**config.mk**
```make
export PLATFORM = asap7
export DESIGN_NAME = counter_arb_seq
export DESIGN_NICKNAME = d
export VERILOG_FILES = /design/src/rtl/counter_arb_seq.sv
export SDC_FILE = /design/constraint.sdc
export NUM_CORES = 1
export LEC_CHECK = 0
export BUFFER_PORTS_ARGS = -buffer_cell BUFx2_ASAP7_75t_R
export CORE_MARGIN = 1
export CORE_UTILIZATION = 45
export CORNER = TC
export CTS_CLUSTER_SIZE = 14
export DETAILED_ROUTE_END_ITERATION = 16
export GPL_ROUTABILITY_DRIVEN = 0
export PLACE_DENSITY = 0.81
export SLEW_MARGIN = 10
export SYNTH_ARGS = -nofsm -noshare
export SYNTH_HDL_FRONTEND = slang
export SYNTH_SLANG_ARGS = --single-unit
```
**constraint.sdc**
```tcl
# times in ps, capacitances in fF
create_clock -name clk -period 300 [get_ports clk]
set_input_delay 60 -clock clk [delete_from_list [all_inputs] [get_ports clk]]
set_output_delay 60 -clock clk [all_outputs]
set_load 3 [all_outputs]
```
**src/rtl/counter_arb_seq.sv**
```systemverilog
// Two-requester round-robin controller for a loadable up/down counter run.
// Optional macro COUNTER_ARB_NOWRAP_EN rejects wrapping commands with an err pulse.
module counter_arb_seq #(
  parameter int CNT_WIDTH = 3
) (
  input  logic                 clk,
  input  logic                 reset,
  input  logic                 a_valid,
  output logic                 a_ready,
  input  logic [CNT_WIDTH-1:0] a_start,
  input  logic [CNT_WIDTH-1:0] a_target,
  input  logic                 a_up_down,
  input  logic                 b_valid,
  output logic                 b_ready,
  input  logic [CNT_WIDTH-1:0] b_start,
  input  logic [CNT_WIDTH-1:0] b_target,
  input  logic                 b_up_down,
  output logic [CNT_WIDTH-1:0] count_out,
  output logic                 busy,
  output logic                 done,
  output logic                 done_id,
  output logic                 err,
  output logic                 err_id,
  output logic [1:0]           state_dbg
);

  typedef enum logic [1:0] {
    IDLE = 2'd0,
    RUN  = 2'd1,
    DONE = 2'd2
  } state_e;

  state_e               state_q;
  logic [CNT_WIDTH-1:0] count_q;
  logic [CNT_WIDTH-1:0] target_q;
  logic                 up_q;
  logic                 id_q;
  logic                 last_grant_q;
  logic                 busy_q;
  logic                 done_q;
  logic                 done_id_q;

  logic                 grant_a;
  logic                 grant_b;
  logic                 accept;
  logic [CNT_WIDTH-1:0] sel_start;
  logic [CNT_WIDTH-1:0] sel_target;
  logic                 sel_up;
  logic [CNT_WIDTH-1:0] count_d;

  // Handshake: a command transfers on a rising edge where valid and ready are
  // both high; ready is combinational from valid/state and only rises in IDLE.
  always_comb begin
    grant_a    = a_valid & (~b_valid | last_grant_q);
    grant_b    = b_valid & (~a_valid | ~last_grant_q);
    accept     = (state_q == IDLE) & (grant_a | grant_b);
    sel_start  = grant_b ? b_start   : a_start;
    sel_target = grant_b ? b_target  : a_target;
    sel_up     = grant_b ? b_up_down : a_up_down;
    count_d    = up_q ? count_q + CNT_WIDTH'(1) : count_q - CNT_WIDTH'(1);
  end

  assign a_ready   = (state_q == IDLE) & grant_a;
  assign b_ready   = (state_q == IDLE) & grant_b;
  assign count_out = count_q;
  assign busy      = busy_q;
  assign done      = done_q;
  assign done_id   = done_id_q;
  assign state_dbg = state_q;

`ifdef COUNTER_ARB_NOWRAP_EN
  logic err_q;
  logic err_id_q;
  logic wrap;

  // A wrapping command would pass through the modulo boundary on its way.
  assign wrap   = sel_up ? (sel_target < sel_start) : (sel_target > sel_start);
  assign err    = err_q;
  assign err_id = err_id_q;
`else
  assign err    = 1'b0;
  assign err_id = 1'b0;
`endif

  always_ff @(posedge clk) begin
    if (reset) begin
      state_q      <= IDLE;
      count_q      <= '0;
      target_q     <= '0;
      up_q         <= 1'b0;
      id_q         <= 1'b0;
      last_grant_q <= 1'b1;
      busy_q       <= 1'b0;
      done_q       <= 1'b0;
      done_id_q    <= 1'b0;
`ifdef COUNTER_ARB_NOWRAP_EN
      err_q        <= 1'b0;
      err_id_q     <= 1'b0;
`endif
    end else begin
      done_q <= 1'b0;
`ifdef COUNTER_ARB_NOWRAP_EN
      err_q  <= 1'b0;
`endif
      case (state_q)
        IDLE: begin
          if (accept) begin
            last_grant_q <= grant_b;
`ifdef COUNTER_ARB_NOWRAP_EN
            if (wrap) begin
              err_q    <= 1'b1;
              err_id_q <= grant_b;
            end else
`endif
            begin
              count_q  <= sel_start;
              target_q <= sel_target;
              up_q     <= sel_up;
              id_q     <= grant_b;
              busy_q   <= 1'b1;
              if (sel_start == sel_target) begin
                state_q   <= DONE;
                done_q    <= 1'b1;
                done_id_q <= grant_b;
              end else begin
                state_q <= RUN;
              end
            end
          end
        end
        RUN: begin
          count_q <= count_d;
          if (count_d == target_q) begin
            state_q   <= DONE;
            done_q    <= 1'b1;
            done_id_q <= id_q;
          end
        end
        DONE: begin
          state_q <= IDLE;
          busy_q  <= 1'b0;
        end
        default: begin
          state_q <= IDLE;
          busy_q  <= 1'b0;
        end
      endcase
    end
  end

endmodule

```
==> metrics.md, run 1 <==
| Metric | Value |
|---|---|
| Top cell type's share of synthesized area | `27.8%` |
| Number of global-route vias before repair | `1127` |
| Gr usage total | `6.24%` |
| Sink Count | `14` |
| Die X | `7.71 um` |
| R2r endpoint | `done_id$_SDFFE_PP0P_` |
| Hold Vio Cnt, Final | `0` |
| Core Box Area | `30.6 sq um` |
| Max-Cap Viols | `0` |
| Skew-Pair Late Insertion Delay | `43 ps` |
| Post-CTS Resized | `0` |
| Final-report max-slew violation count | `0` |
| Final worst-path cycle share | `93.5%` |
| Mapped Cells | `121` |
| RSZ-0062 raised after global routing | `false` |
| Slew headroom | `71.3%` |
| CP Capture Type | `register` |
| Req. time, crit path | `341 ps` |
| Worst IR Drop VDD | `0.0106 V` |
| Cts-stage hold buffer count | `0` |
| R2R cell count | `6` |
| Clk buf depth | `2` |
| Cts bufs inserted | `3` |
| Hold Startpoint | `reset` |
| Status | `finished clean` |
| # setup viols final | `0` |
| Worst hold path type | `in2reg` |
| Commonest non-fill, non-tap cell in the layout | `BUFx2` |
| Synth Area per Inst | `0.121 sq um` |
| Asr flop ratio synth | `0%` |
| Site Rows | `20` |
| I/O pins | `30` |
| Worst r2r src | `count_out[1]$_SDFFE_PP0P_` |
| Yosys warns | `1` |
| First-iteration detailed-routing DRC count | `37` |
| Fin nets | `167` |
| Yosys reg bits | `14` |
| Worst-Margin Slew | `91.9 ps` |
| Setup_tns | `0 ps` |
| Detail Route Antenna Nets | `0` |
| Worst-path clk slew | `28 ps` |
| Drt pass-1 iters | `4` |
| Hold EP | `busy$_SDFFE_PP0P_` |
| Vias per cell | `5.93` |
| Drt total wl | `284 um` |
| Largest net degree at the start of global routing | `12` |
| CTS tree | `done` |
| Setup Buffers After CTS | `0` |
| Leak | `14.0 nW` |
| Final core occ | `58.2%` |
| Worst Skew | `3.51 ps` |
| Power Density | `22700 nW/um^2` |
| Share of cells above drive strength 1 | `53.4%` |
| Min Tclk post-route | `280 ps` |
| Clk root buf | `BUFx2` |
| Nature of the critical path startpoint | `register` |
| WHS Path Cells | `2` |
| Post-DP HPWL | `238 um` |
| Max Fclk | `3570 MHz` |
| Worst-path fanout max | `5` |
| Top FF cell, synth | `DFFHQNx1` |
| Area growth, synth to finish | `21.2%` |
| Via count | `1114` |
| WL/cell | `1.51 um` |
| Synth cell types | `30` |
| Number of port buffers | `27` |
| Worst Path Arrival | `322 ps` |
| Die height | `7.71 um` |
| Mapped cell area | `14.7 sq um` |
| Commonest non-fill, non-tap cells in the layout | `BUFx2, INVx1, DFFHQNx1` |
| Share of the yosys chip area belonging to registers | `27.8%` |
| Largest area contributor in the netlist | `DFFHQNx1` |
| Initial Util | `48.0%` |
| GR Overflow Total | `0` |
| First-pass GRT wire length | `475 um` |
| Diode count | `0` |
| Flop2flop setup slack | `20 ps` |
| Dpl ws | `22.5 ps` |
| Synth area leaders | `DFFHQNx1, OA211x2, AND2x2, XNOR2x2, AO21x1` |
| Final worst slack | `19.6 ps` |
| Critical path type | `reg2reg` |
| DRC errors left | `0` |
| Die ar. | `59.5 sq um` |
| CTS H-tree depth | `1` |
-- synthesized netlist by cell type, types with 2 or more instances --
master,instances
NAND2x1,9
NOR3x1,2
XOR2x2,2
AND3x1,3
XNOR2x2,6
OA211x2,12
DFFHQNx1,14
BUFx2,7
NOR2x1,4
OAI21x1,2
INVx1,14
AOI211x1,2
AOI21x1,2
AND2x2,12
AO21x1,9
OA21x2,7
-- cells by family (layout without fill, tap and decap cells) --
group / Yosys count / in the layout / synth area share [%]
other: 1 / 2 / 0.298
XOR/XNOR: 9 / 9 / 9.92
AO/OA/AOI/OAI: 38 / 38 / 29.7
AND/OR/NAND/NOR: 36 / 36 / 23.3
flip-flops: 14 / 14 / 27.8
buffers and inverters: 23 / 49 / 9.03
-- layout make-up --
| cell class | count | area [sq um] |
|---|---|---|
| tie | 2 | 0.0875 |
| multi-input combinational | 83 | 9.24 |
| tap | 40 | 1.17 |
| fill | 166 | 12.8 |
| clock buffer | 4 | 0.335 |
| inverter | 15 | 0.671 |
| sequential | 14 | 4.08 |
| timing repair buffer | 30 | 2.23 |
-- through the flow --
stage	total power, mW	hold slack, ps	instance area [sq um]	cells
2_1_floorplan	0.334	58.7	14.7	122
3_3_place_gp	0.369	62.2	17.5	184
3_5_place_dp	0.373	63.7	17.5	184
4_1_cts	0.406	38.0	17.8	188
5_1_grt	0.420	37.3	17.8	188
6_report	0.405	38.1	17.8	188
-- how the worst max path moves through the flow --
stage / startpoint / end / slack (ps)
after floorplan: count_out[1]$_SDFFE_PP0P_ / done_id$_SDFFE_PP0P_ / 31
after global placement: b_start[1] / done_id$_SDFFE_PP0P_ / 26
after detailed placement: count_out[1]$_SDFFE_PP0P_ / done_id$_SDFFE_PP0P_ / 23
after CTS: count_out[1]$_SDFFE_PP0P_ / done_id$_SDFFE_PP0P_ / 18
after global routing: count_out[1]$_SDFFE_PP0P_ / done_id$_SDFFE_PP0P_ / 12
final: count_out[1]$_SDFFE_PP0P_ / done_id$_SDFFE_PP0P_ / 20
-- where the power goes --
part	switching, mW	internal (mW)	leakage (nW)
sequential	0.0232	0.0984	3.17
clock	0.0187	0.0164	0.341
combinational	0.124	0.125	10.4
total	0.166	0.239	14.0
-- routing by layer --
metal / track usage (%) / vias up / wire (um)
M4: 2.03 / 18 / 27
M6: 0 / 0 / 0
M1: - / 461 / -
M5: 3.43 / 0 / 15
M2: 12.3 / 568 / 101
M7: 0 / - / 0
M3: 12.8 / 67 / 140
-- critical path, cell delays in order (launching register included) --
cell	delay, ps
DFFHQNx1	75
NOR3x1	31
OA21x2	35
OR4x1	39
AND4x2	25
OA211x2	38
OA221x2	37
Note: power is estimated with default switching activity, not from simulation.
==> run 2: changes to the inputs <==
--- a/config.mk
+++ b/config.mk
@@ -7,12 +7,12 @@
 export LEC_CHECK = 0
 export BUFFER_PORTS_ARGS = -buffer_cell BUFx2_ASAP7_75t_R
 export CORE_MARGIN = 1
-export CORE_UTILIZATION = 45
+export CORE_UTILIZATION = 49
 export CORNER = TC
 export CTS_CLUSTER_SIZE = 14
 export DETAILED_ROUTE_END_ITERATION = 16
 export GPL_ROUTABILITY_DRIVEN = 0
-export PLACE_DENSITY = 0.81
+export PLACE_DENSITY = 0.86
 export SLEW_MARGIN = 10
 export SYNTH_ARGS = -nofsm -noshare
 export SYNTH_HDL_FRONTEND = slang
==> run 2 against run 1 <==
Against the previous run:
- wire length unchanged
- cell area down 0.98%
- combinational power about the same
- die area down 6.1%
- clock power down 22%
- maximum frequency down 2.0%
- worst hold slack better by 3.9 ps
- register-to-register slack about the same
- critical endpoint is now a_ready
- largest power group unchanged
- sequential power about the same
- global-route usage up 0.21 points
- first-iteration DRC count down 43%
- via count down 0.72%
==> metrics.md, run 2 (same netlist as run 1, synthesis figures left out) <==
| Metric | Value |
|---|---|
| Post-DP HPWL | `241 um` |
| CP startpoint | `state_dbg[1]$_SDFFE_PP0P_` |
| Worst-path clk slew | `24 ps` |
| Area growth, synth to finish | `20.0%` |
| Die X | `7.48 um` |
| I/O pins | `30` |
| Via count | `1106` |
| Slew headroom | `71.5%` |
| WL M2 | `102 um` |
| Critical path type | `reg2out` |
| GR Overflow Total | `0` |
| Diode count | `0` |
| Nature of the critical path startpoint | `register` |
| Drt total wl | `284 um` |
| Worst Skew | `2.49 ps` |
| M4 wire len | `23 um` |
| Initial Util | `53.1%` |
| Clk root buf | `BUFx2` |
| Largest net degree at the start of global routing | `12` |
| Final worst-path cycle share | `95.4%` |
| RSZ-0062 raised after global routing | `false` |
| Share of cells above drive strength 1 | `53.1%` |
| Final-report max-slew violation count | `0` |
| Commonest non-fill, non-tap cell in the layout | `BUFx2` |
| Setup Buffers After CTS | `0` |
| Final core occ | `63.7%` |
| Status | `finished clean` |
| Commonest non-fill, non-tap cells in the layout | `BUFx2, INVx1, DFFHQNx1` |
| Fin nets | `167` |
| Worst r2r src | `count_out[1]$_SDFFE_PP0P_` |
| Min Tclk post-route | `286 ps` |
| Leak | `13.8 nW` |
| Worst-Margin Slew | `91.1 ps` |
| Die height | `7.48 um` |
| First-iteration detailed-routing DRC count | `21` |
| Hold Vio Cnt, Final | `0` |
| Hold Startpoint | `reset` |
| Number of global-route vias before repair | `1136` |
| Cts bufs inserted | `3` |
| Worst-path fanout max | `7` |
| Detail Route Antenna Nets | `0` |
| Drt pass-1 iters | `3` |
| Number of port buffers | `27` |
| WL/cell | `1.54 um` |
| CTS tree | `done` |
| M3 wire len | `145 um` |
| # setup viols final | `0` |
| Site Rows | `19` |
| R2r endpoint | `done_id$_SDFFE_PP0P_` |
| First-pass GRT wire length | `477 um` |
| Post-CTS Resized | `0` |
| Core Box Area | `27.7 sq um` |
| Worst Path Arrival | `226 ps` |
| Cts-stage hold buffer count | `0` |
| Vias per cell | `5.98` |
| Die ar. | `55.9 sq um` |
| R2R cell count | `6` |
| DRC errors left | `0` |
| CTS H-tree depth | `1` |
| Worst hold path type | `in2reg` |
| Power Density | `22500 nW/um^2` |
| Hold EP | `target_q[2]$_SDFFE_PP0P_` |
| Gr usage total | `6.45%` |
| Sink Count | `14` |
| Worst IR Drop VDD | `0.00932 V` |
| Clk buf depth | `2` |
| CP Capture Type | `primary output` |
| Max Fclk | `3490 MHz` |
| Req. time, crit path | `240 ps` |
| WHS Path Cells | `2` |
| Max-Cap Viols | `0` |
| Skew-Pair Late Insertion Delay | `42 ps` |
| Setup_tns | `0 ps` |
| Flop2flop setup slack | `19 ps` |
[run 2: area by class of cell]
type                    instances  area [sq um]
flip-flops and latches         14          4.08
tie cells                       2        0.0875
clock buffers                   3         0.219
fillers                       163          10.1
well taps                      38          1.11
repair buffers                 30          2.23
inverters                      15         0.671
multi-input cells              83          9.24
[run 2: where the power goes]
group / switching (mW) / internal (mW) / total (mW)
Combinational: 0.123 / 0.125 / 0.247
Clock: 0.0172 / 0.0104 / 0.0275
Sequential: 0.0242 / 0.0984 / 0.123
Total: 0.164 / 0.233 / 0.397
[run 2: per-stage QoR]
stage          std cells  instance area (sq um)  hold slack (ps)  power (mW)  setup WS [ps]
2_1_floorplan        122                   14.7             58.7       0.334           31.0
3_3_place_gp         182                   17.4             63.0       0.369           26.0
3_5_place_dp         182                   17.4             64.2       0.373           23.6
4_1_cts              185                   17.6             41.6       0.398           14.4
5_1_grt              185                   17.6             40.5       0.413           8.63
6_report             185                   17.6             42.0       0.397           13.8
[run 2: worst max path at each step]
stage / endpoint / cells past startpoint / slack [ps]
6_report: a_ready / 3 / 14
3_3_place_gp: done_id$_SDFFE_PP0P_ / 7 / 26
2_1_floorplan: done_id$_SDFFE_PP0P_ / 6 / 31
4_1_cts: a_ready / 3 / 14
3_5_place_dp: done_id$_SDFFE_PP0P_ / 6 / 24
5_1_grt: a_ready / 3 / 9
[run 2: worst max-delay path, cell delays in order, from the launching register on]
cell and delay (ps):
DFFHQNx1 75, AND2x2 43, OA211x2 40, BUFx2 25
[run 2: layer usage]
| layer | GRT usage [%] | part of all wire (%) |
|---|---|---|
| M7 | 0 | 0 |
| M6 | 0 | 0 |
| M5 | 2.51 | 4.6 |
| M4 | 3.12 | 8.1 |
| M3 | 13.8 | 51 |
| M2 | 11.8 | 36 |
==> run 3: changes to the inputs <==
==> constraint.sdc (replaced) <==
# times in ps, capacitances in fF
create_clock -name clk -period 300 [get_ports clk]
set_input_delay 60 -clock clk [delete_from_list [all_inputs] [get_ports clk]]
set_output_delay 60 -clock clk [all_outputs]
set_load 0.5 [all_outputs]
==> run 3 against run 2 <==
Against the previous run:
- maximum frequency decreased by 1.9%
- critical path depth increased by 1
- sequential cell count unchanged
- sequential power about the same
- clock power increased by 2%
- cell area increased by 1.5%
- register-to-register slack improved by 2 ps
- worst hold slack got worse by 1.8 ps
- clock skew increased by 0.62 ps
- critical path type unchanged
- critical endpoint unchanged
==> metrics.md, run 3 (same netlist as run 1, synthesis figures left out) <==
| Metric | Value |
|---|---|
| RSZ-0062 raised after global routing | `false` |
| Nature of the critical path startpoint | `register` |
| # setup viols final | `0` |
| Die height | `7.48 um` |
| Status | `finished clean` |
| Area growth, synth to finish | `21.8%` |
| CTS tree | `done` |
| Net switching power | `150 uW` |
| Vias per cell | `6.10` |
| Commonest non-fill, non-tap cell in the layout | `BUFx2` |
| First-iteration detailed-routing DRC count | `46` |
| Dpl ws | `23.2 ps` |
| GR Overflow Total | `0` |
| Min Tclk post-route | `292 ps` |
| Hold Vio Cnt, Final | `0` |
| Via count | `1146` |
| Detail Route Antenna Nets | `0` |
| Skew-Pair Late Insertion Delay | `42 ps` |
| Share of cells above drive strength 1 | `54.0%` |
| Sink Count | `14` |
| Logic pwr share | `61.6%` |
| Cts-stage hold buffer count | `0` |
| Worst r2r src | `count_out[1]$_SDFFE_PP0P_` |
| M3 wire len | `147 um` |
| Worst-Margin Slew | `93.8 ps` |
| Commonest non-fill, non-tap cells in the layout | `BUFx2, INVx1, DFFHQNx1` |
| Hold Startpoint | `reset` |
| Drt total wl | `288 um` |
| Max Fclk | `3430 MHz` |
| Final core occ | `64.6%` |
| Post-DP HPWL | `232 um` |
| Worst hold path type | `in2reg` |
| Core Box Area | `27.7 sq um` |
| Number of port buffers | `27` |
| Top sig layer | `M5` |
| Crit-path cells | `BUFx3 -> AND2x2 -> OA211x2 -> BUFx2` |
| Setup_tns | `0 ps` |
| Final worst-path cycle share | `97.2%` |
| Slew headroom | `70.7%` |
| Sw frac | `38.5%` |
| Leak | `14.3 nW` |
| Max-Cap Viols | `0` |
| Final worst slack | `8.30 ps` |
| CP max stage delay | `69 ps` |
| Pint | `239 uW` |
| Diode count | `0` |
| Worst-path clk slew | `27 ps` |
| Worst-path fanout max | `7` |
| Critical path type | `reg2out` |
| Worst Skew | `3.11 ps` |
| WL/cell | `1.53 um` |
| Req. time, crit path | `240 ps` |
| Die X | `7.48 um` |
| Worst Path Arrival | `232 ps` |
| Cts bufs inserted | `3` |
| Clk root buf | `BUFx2` |
| CP startpoint | `state_dbg[1]$_SDFFE_PP0P_` |
| Gr usage total | `6.43%` |
| Clk buf depth | `2` |
| I/O pins | `30` |
| Crit-path leading delay family | `flip-flops` |
| First-pass GRT wire length | `478 um` |
| Final-report max-slew violation count | `0` |
| Crit path max-delay cell type | `DFFHQNx1` |
| Worst IR Drop VDD | `0.00915 V` |
| Clock power frac | `7.2%` |
| Drt pass-1 iters | `4` |
| Power Density | `21800 nW/um^2` |
| Site Rows | `19` |
| Initial Util | `53.1%` |
| Largest net degree at the start of global routing | `12` |
| Die ar. | `55.9 sq um` |
| DRC errors left | `0` |
| WP buf/inv | `2` |
| WL M2 | `103 um` |
| CTS H-tree depth | `1` |
| Number of global-route vias before repair | `1108` |
| Fin nets | `170` |
| M4 wire len | `26 um` |
| CP Capture Type | `primary output` |
| Total power | `390 uW` |
| Flop pwr share | `31.1%` |
==> run 3: cell types whose count changed in the layout (fill, tap and decap cells not counted) <==
cell / previous run / this run
BUFx3: 3 / 6
==> run 3: power groups by stage <==
stage	sequential [mW]	clock, mW	combinational (mW)
after floorplan	0.118	0	0.198
after global placement	0.124	0	0.226
after detailed placement	0.125	0	0.229
after CTS	0.122	0.0274	0.230
after global routing	0.123	0.0292	0.251
final	0.121	0.0281	0.240
==> run 3: through the flow <==
| step | instances | instance area (sq um) | hold slack [ps] |
|---|---|---|---|
| after floorplan | 122 | 14.7 | 58.7 |
| after global placement | 182 | 17.4 | 62.9 |
| after detailed placement | 182 | 17.4 | 64.5 |
| after CTS | 185 | 17.6 | 41.2 |
| after global routing | 188 | 17.9 | 40.2 |
| final | 188 | 17.9 | 40.2 |
==> run 3: worst paths after layout <==
check / end / slack (ps) / cells past startpoint
worst max-delay path: a_ready / 8 / 4
worst min-delay path: target_q[2]$_SDFFE_PP0P_ / 40 / 2
worst max register to register: done_id$_SDFFE_PP0P_ / 21 / 6
worst min register to register: target_q[2]$_SDFFE_PP0P_ / 64 / 1
==> run 3: layer usage <==
layer / GRT usage [%] / up-vias
M5: 2.22 / 0
M3: 14.1 / 61
M6: 0 / 0
M7: 0 / -
M1: - / 467
M4: 2.90 / 13
M2: 11.9 / 605
==> run 3: final cells by class <==
class                           instances  area (sq um)
Sequential cell                        14          4.08
Fill cell                             152          9.80
Clock buffer                            3         0.219
Timing Repair Buffer                   33          2.49
Inverter                               15         0.671
Tie cell                                2        0.0875
Tap cell                               38          1.11
Multi-Input combinational cell         83          9.24
==> run 3: what timing repair did <==
| item | 4_1_cts | 5_1_grt |
|---|---|---|
| setup buffers | 0 | 3 |
| gates resized for setup | 0 | 0 |
| endpoints found under the setup margin | 0 | 1 |
